File: config.mk
export PLATFORM = asap7
export DESIGN_NAME = snoop_mem_responder
export DESIGN_NICKNAME = d
export VERILOG_FILES = /design/src/rtl/snoop_mem_responder.sv
export SDC_FILE = /design/constraint.sdc
export NUM_CORES = 1
export LEC_CHECK = 0
export BUFFER_PORTS_ARGS = -buffer_cell BUFx2_ASAP7_75t_R
export CORE_MARGIN = 1
export CORE_UTILIZATION = 49
export CORNER = TC
export CTS_CLUSTER_SIZE = 10
export DETAILED_ROUTE_END_ITERATION = 10
export PLACE_DENSITY_LB_ADDON = 0.3
export SLEW_MARGIN = 10
export SYNTH_ARGS = -nofsm -noshare
export SYNTH_HDL_FRONTEND = slang
export SYNTH_SLANG_ARGS = --single-unit
File: constraint.sdc
# times in ps, capacitances in fF
create_clock -name clock -period 650 [get_ports clock]
set_clock_uncertainty 5 [all_clocks]
set_input_delay 65 -clock clock [delete_from_list [all_inputs] [get_ports clock]]
set_output_delay 65 -clock clock [all_outputs]
set_load 0.5 [all_outputs]
File: src/rtl/snoop_mem_responder.sv
// rtl/snoop_mem_responder.sv - memory-side responder for the MSI snooping bus
// Serves misses from a snoop flush or the local array, absorbs write-backs in IDLE.
module snoop_mem_responder #(
  parameter int ADDR_W   = 5,
  parameter int DATA_W   = 7,
  parameter int READ_LAT = 2
) (
  input  logic              clock,
  input  logic              reset,
  input  logic [1:0]        bus_op,
  input  logic [ADDR_W-1:0] bus_tag,
  input  logic              snoop_hit,
  input  logic [DATA_W-1:0] snoop_data,
  input  logic              wb_req,
  input  logic [ADDR_W-1:0] wb_tag,
  input  logic [DATA_W-1:0] wb_data,
  output logic              wb_ack,
  output logic              busy,
  output logic              resp_valid,
  output logic [DATA_W-1:0] resp_data,
  output logic              done,
  output logic              flushed
);

  typedef enum logic [2:0] {IDLE, SNOOP, WAIT, RESPOND, RELEASE} state_t;

  localparam int         DEPTH  = 2 ** ADDR_W;
  localparam logic [1:0] OP_INV = 2'b11;
  localparam logic [3:0] LAT_M1 = 4'(READ_LAT - 1);

  state_t              state, next_state;
  logic [1:0]          op_q;
  logic [ADDR_W-1:0]   tag_q;
  logic [3:0]          cnt;
  logic [DATA_W-1:0]   data_q;
  logic                flush_q;
  logic [DATA_W-1:0]   mem [DEPTH];

  always_ff @(posedge clock or negedge reset) begin
    if (!reset) state <= IDLE;
    else        state <= next_state;
  end

  always_comb begin
    next_state = state;
    case (state)
      IDLE:    if (!wb_req && bus_op != 2'b00) next_state = SNOOP;
      SNOOP:   next_state = (op_q == OP_INV || snoop_hit) ? RESPOND : WAIT;
      WAIT:    if (cnt == 4'd0) next_state = RESPOND;
      RESPOND: next_state = RELEASE;
      RELEASE: next_state = IDLE;
      default: next_state = IDLE;
    endcase
  end

  always_comb begin
    wb_ack     = (state == IDLE) && wb_req;
    busy       = (state != IDLE);
    done       = (state == RESPOND);
    resp_valid = (state == RESPOND) && (op_q != OP_INV);
    flushed    = (state == RESPOND) && flush_q;
  end

  // resp_data is a register so it holds between responses
  assign resp_data = data_q;

  always_ff @(posedge clock or negedge reset) begin
    if (!reset) begin
      op_q    <= '0;
      tag_q   <= '0;
      cnt     <= '0;
      data_q  <= '0;
      flush_q <= 1'b0;
      for (int i = 0; i < DEPTH; i++) mem[i] <= '0;
    end else begin
      case (state)
        IDLE: begin
          if (wb_req) begin
            mem[wb_tag] <= wb_data;
          end else if (bus_op != 2'b00) begin
            op_q  <= bus_op;
            tag_q <= bus_tag;
          end
        end
        SNOOP: begin
          if (op_q == OP_INV) begin
            data_q <= '0;
          end else if (snoop_hit) begin
            mem[tag_q] <= snoop_data;
            data_q     <= snoop_data;
            flush_q    <= 1'b1;
          end else begin
            cnt <= LAT_M1;
          end
        end
        WAIT: begin
          if (cnt == 4'd0) data_q <= mem[tag_q];
          else             cnt    <= cnt - 4'd1;
        end
        RELEASE: flush_q <= 1'b0;
        default: ;
      endcase
    end
  end

endmodule

==> Yosys cells after proc, flatten, opt, wreduce, memory -nomap -nowiden <==
Cells that the tools add are included.
{ "word_totals": {"input_bits": 30, "reg_bits": 246, "word_cells": 109, "out_inout_bits": 12} }
{ "op_classes": {"mux": 28, "n_lt_le_gt_ge": 4, "reduce_logical": 21, "bitwise": 3, "addsub": 1, "eq_ne": 14} }
{ "op_table": {"columns": ["operator", "n"], "rows": [
  ["2-to-1 mux 224 bit", 3],
  ["bitwise mux 224 bit", 2],
  ["case mux 224 bit (2 select lines)", 1],
  ["demux 7 bit (select 5 bit)", 2],
  ["2-to-1 mux 7 bit", 7],
  ["binary-select mux 7 bit (select 5 bit)", 1],
  ["inequality test 2 bit (second input constant)", 8],
  ["case mux 7 bit (2 select lines)", 1],
  [">= comparator 6 bit (second input constant)", 2],
  ["< comparator 6 x 1 -> 1 bit (second input constant)", 2],
  ["2-to-1 mux 4 bit", 3],
  ["inverter 5 -> 6 bit", 2],
  ["case mux 3 bit (4 select lines)", 1],
  ["AND reduction 3 bit", 3],
  ["case mux 4 bit (2 select lines)", 1],
  ["AND reduction 4 bit", 2],
  ["nonzero test 2 bit", 4],
  ["equality test 3 x 2 -> 1 bit (second input constant)", 2],
  ["logical AND 1 bit", 6],
  ["2-to-1 mux 3 bit", 2],
  ["zero test 4 bit", 1],
  ["subtractor 4 x 1 -> 4 bit (second input constant)", 1],
  ["equality test 3 x 1 -> 1 bit (second input constant)", 1],
  ["equality test 3 bit (second input constant)", 1],
  ["other kinds (10)", 12]
]} }

==> Longest topological paths before layout <==
Gate-level depths: netlist of the first run.
{ "depth": {"word_depth": 9, "depth_mapped": 10, "mapped_depth_nobuf": 6} }

==> Worst setup path before layout of the first run <==
Ideal clock, no wire load.
{ "synth_path": {"kind": "register to register", "from": "reg tag_q[3]", "to": "reg mem[24] (netlist bit)", "slack_ps": 332.7, "path_buffers": 2, "period_less_slack_ps": 317.3, "required_time_ps": 626.2, "arrival_time_ps": 293.5, "setup_ps": 18.8, "path_stages_with_launch": 9, "cell_sequence": "DFFASRHQNx1 > INVx1 > BUFx3 > AND4x1 > NAND2x1 > AO21x2 > BUFx4f > NAND2x1 > OA21x2"} }
{ "synth_via": {"elab_chain_len": 9, "word_cells_on_any_way": 10, "classes_between": "order compare: 2; mux: 6; bitwise: 1; reduce/logical: 1"} }
{ "synth_rtl": {"columns": ["element", "line_no", "text"], "rows": [
  ["from (decl)", "33", "logic [ADDR_W-1:0] tag_q;"],
  ["from (signal assigned)", "82", "tag_q <= bus_tag;"],
  ["inverter 5 -> 6 bit (implied by the code) (*)", "89", "mem[tag_q] <= snoop_data;"],
  [">= comparator 6 bit (implied by the code) or < comparator 6 x 1 -> 1 bit (tied branches)", "89", null],
  ["logical AND 1 bit (implied by the code)", "89", null],
  ["2-to-1 mux 7 bit (implied by the code)", "89", null],
  ["demux 7 bit (select 5 bit) (*)", "89", null],
  ["bitwise mux 224 bit (*)", "89", null],
  ["2-to-1 mux 224 bit (*)", "88", "end else if (snoop_hit) begin"],
  ["2-to-1 mux 224 bit (*)", "86", "if (op_q == OP_INV) begin"],
  ["case mux 224 bit (2 select lines) (*)", "76", "case (state)"],
  ["to (signal, indexed assignment)", "79", "mem[wb_tag] <= wb_data;"],
  ["to (signal, indexed assignment)", "89", null],
  ["to (decl)", "37", "logic [DATA_W-1:0] mem [DEPTH];"]
]} }
Mark *: on every way between the ends. The rest lies on a longest branch, timed or not. The select of a mux whose other input is x is not followed.
A chain may end at the register's enable or synchronous reset.

==> Worst setup path in the final report of the first run <==
{ "layout_path": {"from": "reg tag_q[1]", "to": "reg mem[53] (netlist bit)"} }
The elaborated chain is that of the path after synthesis.

==> key figures, run 1 <==
Critical path
  – Cell with the largest stage delay on the worst path: BUFx3
  – Worst r2r src: tag_q[1]
  – Most used cell, CP: NAND2x1
  – CP startpoint kind: register
  – Crit-path cells: BUFx10, BUFx3, AND5x1, NAND2x1, AO21x2, NAND2x1, OA21x2
  – Critical path's largest stage delay: 98 ps
  – Worst r2r path cells: 7
  – Crit. path cell count: 7
  – Crit path buffers/inverters: 2
  – Crit path kind: register to register
  – Internal reg-to-reg setup slack: 170 ps
  – Crit. Startpoint: tag_q[1]
  – CP Data Required Time: 719 ps
  – Reg2reg end: mem[53]
  – Delay-heaviest family, CP: buffers and inverters
  – CP Max Fanout: 164
  – Crit path to: mem[53]
  – Arr. time, crit path: 549 ps
  – CP Capture Type: register

Synthesis
  – Distinct cells, synth: 34
  – Syn. warnings: 1
  – #FFs+latches synth: 246
  – Seq/Total Area, Yosys: 0.391
  – Synthesized instance count: 1767
  – Netlist Area Pre-Place: 238 um2
  – Post-synth top area share: 0.391
  – Yosys top cell by area: DFFASRHQNx1
  – Mean post-synth cell area: 0.135 um2
  – Area contributors post-synth: DFFASRHQNx1 (39%), NAND2x1 (14%), AO32x1 (11%)

GRT
  – Pin count of the biggest net entering global routing: 165
  – M4 Use GR: 0.0484
  – Vias in the first global route: 16400
  – First-pass GRT wire length: 9.96 mm
  – GR Util M3: 0.268
  – Most crowded layer after global routing: M2
  – Tot GR Track Use: 0.137
  – Global-route track usage on M2: 0.333
  – Grt ovf: 0

Timing
  – Period utilization: 0.738
  – Slew margin rel.: 0.160
  – Final Hold Vio Count: 0
  – Setup TNS Final: 0 ps
  – RSZ-0062 raised after global routing: no
  – Worst-margin pin slew: 269 ps
  – Crit path time final: 480 ps
  – Setup-failing EPs final: 0
  – Hold_ws: 1.06 ps
  – Max-slew violations: 0
  – Fmax: 2.08 GHz

Clock tree
  – Clk sinks: 246
  – Max clock buf depth: 3
  – CTS tree: built
  – H-tree levels: 1
  – CTS clock-pin slew for the worst setup and hold paths: 12 ps
  – Num CTS Buffers: 28
  – Clock Latency Late Sink: 99 ps
  – Root Driver: BUFx8

Routing
  – Routed Antenna Nets: 0
  – Drt wl/cell: 3.25 um
  – M4 wire len: 1.22 mm
  – Detailed Routing Iterations Pass 1: 6
  – DR WL M3: 3.24 mm
  – Number of remaining DRC errors: 0
  – Vias per cell: 9.36
  – Vias: 19700
  – Drt first-iter violations: 635
  – Final WL: 6.84 mm
  – WL M2: 2.18 mm

Final layout
  – # nets final: 1970
  – Share of layout cells above drive strength 1: 0.275
  – Footprint of the multi-input gates: 124 um2
  – Diode count: 0
  – Fill cell count: 2465
  – Sequential cell area: 93.3 um2
  – Design area: 253 um2
  – Layout area overhead: 6.10%

Placement
  – Area after DPL: 243 um2
  – Hpwl dp: 4.03 mm
  – Port bufs: 41
  – Routability cong.: 0.614

Worst hold path
  – Hold WC Path Type: input port to asynchronous set/reset pin

Floorplan
  – Die height: 24.1 um
  – Rows: 81
  – Die area: 579 um2
  – Die X: 24.1 um
  – # IOs: 42
  – Starting density of the core: 0.495
  – Core footprint: 482 um2

Pwr
  – Pwr dens: 10700 mW/mm2
  – Pleak: 0.185 uW
  – Maximum vdd drop: 0.00849 V
  – Final Power: 2720 uW

Flow run
  – Max Cap Viol: 0

Run status
  – Status: finished clean
## final cells by class
| class | instances | area share |
|---|---|---|
| clock buffer | 29 | 0.0350 |
| clock inverter | 1 | 0.000288 |
| inverter | 110 | 0.0192 |
| multi-input combinational | 1235 | 0.492 |
| sequential | 246 | 0.369 |
| tap | 162 | 0.0187 |
| tie | 246 | 0.0425 |
| timing repair buffer | 73 | 0.0239 |
## stage by stage
| step | utilization | std cells | setup slack [ps] |
|---|---|---|---|
| after global placement | 0.504 | 2056 | 203 |
| after global routing | 0.525 | 2102 | 152 |
| after detailed placement | 0.504 | 2056 | 188 |
| after floorplan | - | 2012 | 333 |
| after CTS | 0.525 | 2101 | 181 |
| final | 0.525 | 2102 | 170 |
## sequential cells by signal (all words and copies together), names as in the netlist
signal and flops:
mem 224, resp_data 7, tag_q 5, cnt 4
state 3, op_q 2, flush_q 1
## cells in the mapped netlist, drive strengths merged
master,number
OR4,5
INV,110
OAI22,1
OA222,1
AO33,4
NAND2,384
DFFASRHQN,246
OR5,7
OAI21,22
AO221,1
AOI21,4
AND3,24
AND2,22
TIEHI,1
OR2,22
BUF,175
OR3,7
OA21,257
AO21,73
NOR2,25
AND5,19
AND4,35
AO32,234
OA211,88
## kinds of logic after synthesis
kind of cell | synth area share
buffers and inverters | 0.0869
AOI/OAI and AO/OA | 0.313
other | 0.000183
DFF | 0.391
and+or+nand+nor | 0.208
## tightest hold or removal path, stage by stage
cell    delay, ps
BUFx2          13
BUFx2          17
BUFx6f         23
## how the worst min path moves through the flow
stage / startpoint / end
final: reset / mem[188]
after detailed placement: cnt[1] / cnt[1]
after CTS: bus_tag[3] / tag_q[3]
after global placement: cnt[1] / cnt[1]
after floorplan: reset / cnt[0]
after global routing: reset / mem[187]
## power by group
part	internal, uW	switching (uW)	total (uW)	leakage, uW
Combinational	598	692	1290	0.124
Sequential	764	192	956	0.0473
Clock	288	183	471	0.0141
## cells in the final DEF, fill, tap and decap left out, drive strengths merged
cell type,count
AO32,234
OA222,1
OR4,5
NAND2,384
AO221,1
BUF,102
AND3,24
OR2,22
DFFASRHQN,246
AOI21,4
OR3,7
AND4,35
OA211,88
OA21,257
AND5,19
NOR2,25
OAI21,22
AO21,73
INV,111
OAI22,1
AND2,22
OR5,7
AO33,4
TIEHI,246
## what timing repair did
| action | CTS | global route |
|---|---|---|
| hold buffers | 15 | 1 |
| hold endpoints to repair | 81 | 1 |
| gates resized for setup | 0 | 0 |
| setup buffers | 0 | 0 |
## metal layers
| layer | share of wire | up-vias |
|---|---|---|
| M1 | - | 6561 |
| M2 | 0.32 | 10800 |
| M3 | 0.47 | 2185 |
| M4 | 0.18 | 173 |
| M5 | 0.028 | 2 |
| M6 | 0 | 0 |
| M7 | 0 | - |
Note: power is estimated with default switching activity, not from simulation.
==> run 2: changes to the inputs <==
Clock period 650 ps to 410 ps, I/O delays scaled along.
==> key figures, run 2 (synthesis results as in run 1) <==
Run status
  – Status: finished with violations
  – Failing checks: setup timing

Final layout
  – Diode count: 0
  – Max reg flops: 224
  – Most common cell after layout, fill and taps aside: NAND2x1
  – Most frequent cells in the layout: NAND2x1 (384), OA21x2 (257), DFFASRHQNx1 (246), TIEHIx1 (246), AO32x1 (234)
  – # nets final: 2024
  – Largest Register: mem
  – Finished Layout Cells: 2156
  – Layout area overhead: 8.79%
  – Share of layout cells above drive strength 1: 0.295

Clock tree
  – Clk sinks: 246
  – CTS clock-pin slew for the worst setup and hold paths: 11 ps
  – CTS tree: built
  – CTS resizes: 0
  – Num CTS Buffers: 28
  – H-tree levels: 1
  – Clock Latency Late Sink: 100 ps
  – Postcts setup bufs: 0
  – Root Driver: BUFx8
  – Max clock buf depth: 3

Timing
  – Setup-failing EPs final: 35
  – Max-slew violations: 0
  – Worst setup margin: -20.3 ps
  – Hold_ws: 1.01 ps
  – Period utilization: 1.05
  – Worst-margin pin slew: 224 ps
  – RSZ-0062 raised after global routing: no
  – Slew margin rel.: 0.299
  – Crit path time final: 430 ps
  – Fmax: 2.32 GHz
  – Final Hold Vio Count: 0

Routing
  – M4 wire len: 1.22 mm
  – Number of remaining DRC errors: 0
  – Drt wl/cell: 3.17 um
  – WL M2: 2.14 mm
  – Top routing layer used: M7
  – Drt first-iter violations: 850
  – Vias per cell: 9.19
  – Detailed Routing Iterations Pass 1: 5
  – Routed Antenna Nets: 0
  – Final WL: 6.83 mm
  – DR WL M3: 3.25 mm
  – Vias: 19800

Floorplan
  – # IOs: 42
  – Die height: 24.1 um
  – Starting density of the core: 0.495
  – Rows: 81
  – Die X: 24.1 um
  – Core footprint: 482 um2
  – Die area: 579 um2

Critical path
  – CP startpoint kind: register
  – CP Data Required Time: 478 ps
  – CP Max Fanout: 112
  – Cell with the largest stage delay on the worst path: DFFASRHQNx1
  – Arr. time, crit path: 498 ps
  – Crit path kind: register to register
  – Crit-path cells: INVx2, OR3x1, BUFx24, NAND2x1, AO21x2, OA21x2
  – Critical path's largest stage delay: 86 ps
  – CP Capture Type: register

GRT
  – Vias in the first global route: 16500
  – First-pass GRT wire length: 9.99 mm
  – Tot GR Track Use: 0.137
  – Pin count of the biggest net entering global routing: 132
  – Grt ovf: 0

Placement
  – Routability cong.: 0.601
  – Hpwl dp: 4.29 mm
  – Placed Cells: 2087
  – Port bufs: 41

Pwr
  – Pwr dens: 16900 mW/mm2
  – Pleak: 0.195 uW
  – Maximum vdd drop: 0.0148 V

Worst hold path
  – Hold WC Path Type: input port to register

Flow run
  – Max Cap Viol: 0
## run 2: changes by cell type in the layout (fill, tap and decap cells not counted)
cell     delta
BUFx3      +16
BUFx2      +21
BUFx12f     +1
BUFx16f     +1
BUFx24      +2
BUFx6f     +11
BUFx10      +2
## run 2: through the flow
| stage | instance area [um2] | power (uW) | utilization | setup slack [ps] | setup TNS, ps |
|---|---|---|---|---|---|
| after global routing | 259 | 4500 | 0.538 | 6.81 | 0 |
| after detailed placement | 247 | 3580 | 0.513 | 49.0 | 0 |
| after floorplan | 249 | 3280 | - | 92.7 | 0 |
| final | 259 | 4390 | 0.538 | -20.3 | -385 |
| after CTS | 259 | 4350 | 0.537 | 38.3 | 0 |
| after global placement | 247 | 3570 | 0.513 | 51.5 | 0 |
## run 2: per-layer routing
| layer | track usage | up-vias |
|---|---|---|
| M7 | 0.000768 | - |
| M6 | 0.000634 | 2 |
| M5 | 0.0302 | 2 |
| M4 | 0.0355 | 196 |
| M3 | 0.269 | 2260 |
| M2 | 0.336 | 10700 |
| M1 | - | 6669 |
## run 2: area by class of cell
type                            count  area (um2)
Inverter                          110        4.87
Tie cell                          246        10.8
Clock inverter                      1      0.0729
Multi-Input combinational cell   1235         124
Fill cell                        2500         222
Timing Repair Buffer              127        12.4
Tap cell                          162        4.72
Clock buffer                       29        8.86
Sequential cell                   246        93.3
## run 2: critical path, delay by kind of cell (launching register included)
family	cells	cell delay, ps
compound gates	2	89
flops	1	86
buf+inv	2	62
simple gates	2	92
## run 2: worst paths after layout
path	from	cells past startpoint	slack [ps]	to
max	state[1]	6	-20	mem[212]
min	snoop_data[5]	4	1	resp_data[5]
max reg2reg	state[1]	6	-20	mem[212]
min reg2reg	cnt[1]	1	60	cnt[1]
max in group asynchronous	reset	7	283	mem[140]
min in group asynchronous	reset	5	6	mem[26]
## run 2: report_power, final
group	total [uW]	internal (uW)	switching, uW	leakage (uW)
clock network	749	457	292	0.0141
registers	1500	1210	292	0.0473
logic	2140	1030	1120	0.134
## run 2: repair_timing
action	CTS	global route
hold endpoints to repair	71	0
endpoints found under the setup margin	0	0
hold buffers	37	0
==> run 3: changes to the inputs <==
Clock period 410 ps to 360 ps, I/O delays scaled along.
==> key figures, run 3 (synthesis results as in run 1) <==
Run status
  – Status: finished with violations
  – Failing checks: slew limit, setup timing

Routing
  – Drt first-iter violations: 763
  – Final WL: 6.74 mm
  – Routed Antenna Nets: 0
  – Vias per cell: 9.08
  – Number of remaining DRC errors: 0
  – Drt wl/cell: 3.08 um
  – Detailed Routing Iterations Pass 1: 4
  – Vias: 19900

Pwr
  – Internal Pwr Total: 3090 uW
  – Comb power frac: 0.492
  – Pleak: 0.201 uW
  – Sw power: 1930 uW
  – Reg power frac: 0.339
  – Sw Share: 0.384
  – Clk network pwr share: 0.169
  – Maximum vdd drop: 0.0143 V
  – Pwr dens: 19100 mW/mm2

GRT
  – Most crowded layer after global routing: M2
  – First-pass GRT wire length: 9.88 mm
  – GR Util M3: 0.270
  – Grt ovf: 0
  – Tot GR Track Use: 0.135
  – Vias in the first global route: 16600
  – Global-route track usage on M2: 0.326
  – Pin count of the biggest net entering global routing: 109
  – M4 Use GR: 0.0408

Floorplan
  – # IOs: 42
  – Core footprint: 482 um2
  – Starting density of the core: 0.495
  – Die area: 579 um2
  – Die height: 24.1 um
  – Rows: 81
  – Die X: 24.1 um

Clock tree
  – CTS tree: built
  – Clock Latency Late Sink: 100 ps
  – Clk sinks: 246
  – Num CTS Buffers: 28
  – Max clock buf depth: 3
  – Root Driver: BUFx8
  – H-tree levels: 1
  – CTS clock-pin slew for the worst setup and hold paths: 12 ps

Critical path
  – CP startpoint kind: register
  – CP Capture Type: register
  – CP Max Fanout: 64
  – CP Data Required Time: 428 ps
  – Crit path kind: register to register
  – Arr. time, crit path: 430 ps
  – Worst r2r path cells: 6

Timing
  – Period utilization: 1.00
  – Crit path time final: 362 ps
  – Slew margin rel.: -0.0882
  – Max-slew violations: 39
  – Worst-margin pin slew: 348 ps
  – Setup-failing EPs final: 6
  – Fmax: 2.76 GHz
  – Final Hold Vio Count: 0
  – Hold_ws: 1.95 ps
  – RSZ-0062 raised after global routing: yes
  – Worst setup margin: -1.78 ps

Final layout
  – Largest Register: mem
  – Diode count: 0
  – Layout area overhead: 10.1%
  – Finished Layout Cells: 2193
  – Share of layout cells above drive strength 1: 0.308
  – Max reg flops: 224
  – Fin util: 0.545
  – # nets final: 2061
  – Most frequent cells in the layout: NAND2x1 (384), OA21x2 (257), DFFASRHQNx1 (246), TIEHIx1 (246), AO32x1 (234)
  – Most common cell after layout, fill and taps aside: NAND2x1

Worst hold path
  – Hold WC Path Type: input port to register
  – Hold path depth: 4

Placement
  – Placed Cells: 2115
  – Port bufs: 41
  – Hpwl dp: 4.15 mm
  – Routability cong.: 0.611

Flow run
  – Max Cap Viol: 0
-- run 3: cell count changes in the layout (fill, tap and decap cells not counted) --
cell     change
BUFx3       +17
BUFx6f      +11
AO21x2       +6
BUFx2        +5
BUFx10       +2
BUFx24       -2
AND2x2       -1
AND2x4       +1
AND3x1       -1
AND3x2       +1
BUFx12f      -1
BUFx16f      -1
-- run 3: area by class of cell --
class	count	area, um2
Fill cell	2492	219
Multi-Input combinational cell	1241	125
Sequential cell	246	93.3
Timing Repair Buffer	158	14.8
Tie cell	246	10.8
Clock buffer	29	8.86
Inverter	110	4.87
Tap cell	162	4.72
Clock inverter	1	0.0729
-- run 3: power by group through the flow --
stage | clock network (uW) | logic [uW] | registers, uW
global route | 882 | 2550 | 1720
detailed placement | 0 | 2390 | 1710
global placement | 0 | 2380 | 1710
CTS | 853 | 2420 | 1700
finish | 850 | 2470 | 1700
floorplan | 0 | 2080 | 1660
-- run 3: timing repair --
action	CTS	global route
setup buffers	0	0
setup endpoints to repair	0	117
hold buffers	42	0
resized for setup	0	10
hold endpoints to repair	262	0
-- run 3: stage by stage --
stage	setup WS, ps	area [um2]	TNS [ps]	power (uW)
2_1_floorplan	42.7	249	0	3740
3_3_place_gp	17.0	250	0	4080
3_5_place_dp	17.1	250	0	4100
4_1_cts	10.0	262	0	4980
5_1_grt	-1.40	262	-4.53	5150
6_report	-1.78	262	-5.06	5030
-- run 3: routing by layer --
| layer | vias to the layer above | routed length [um] |
|---|---|---|
| M1 | 6755 | - |
| M2 | 10800 | 2130 |
| M3 | 2153 | 3240 |
| M4 | 180 | 1170 |
| M5 | 4 | 200 |
| M6 | 0 | 3 |
| M7 | - | 0 |
-- run 3: path summary, 6_finish.rpt --
check | endpoint | from | slack [ps]
hold reg to reg | cnt[1] | cnt[1] | 61
min in group asynchronous | mem[174] | reset | 3
setup / recovery | mem[84] | state[2] | -2
max in group asynchronous | mem[14] | reset | 168
setup reg to reg | mem[84] | state[2] | -2
hold / removal | resp_data[0] | snoop_data[0] | 2
-- run 3: critical path, stage by stage, from the launching register on --
cell         delay [ps]
DFFASRHQNx1          74
INVx1                26
OR3x1                42
BUFx10               33
NAND2x1              33
AO21x2               48
OA21x2               35
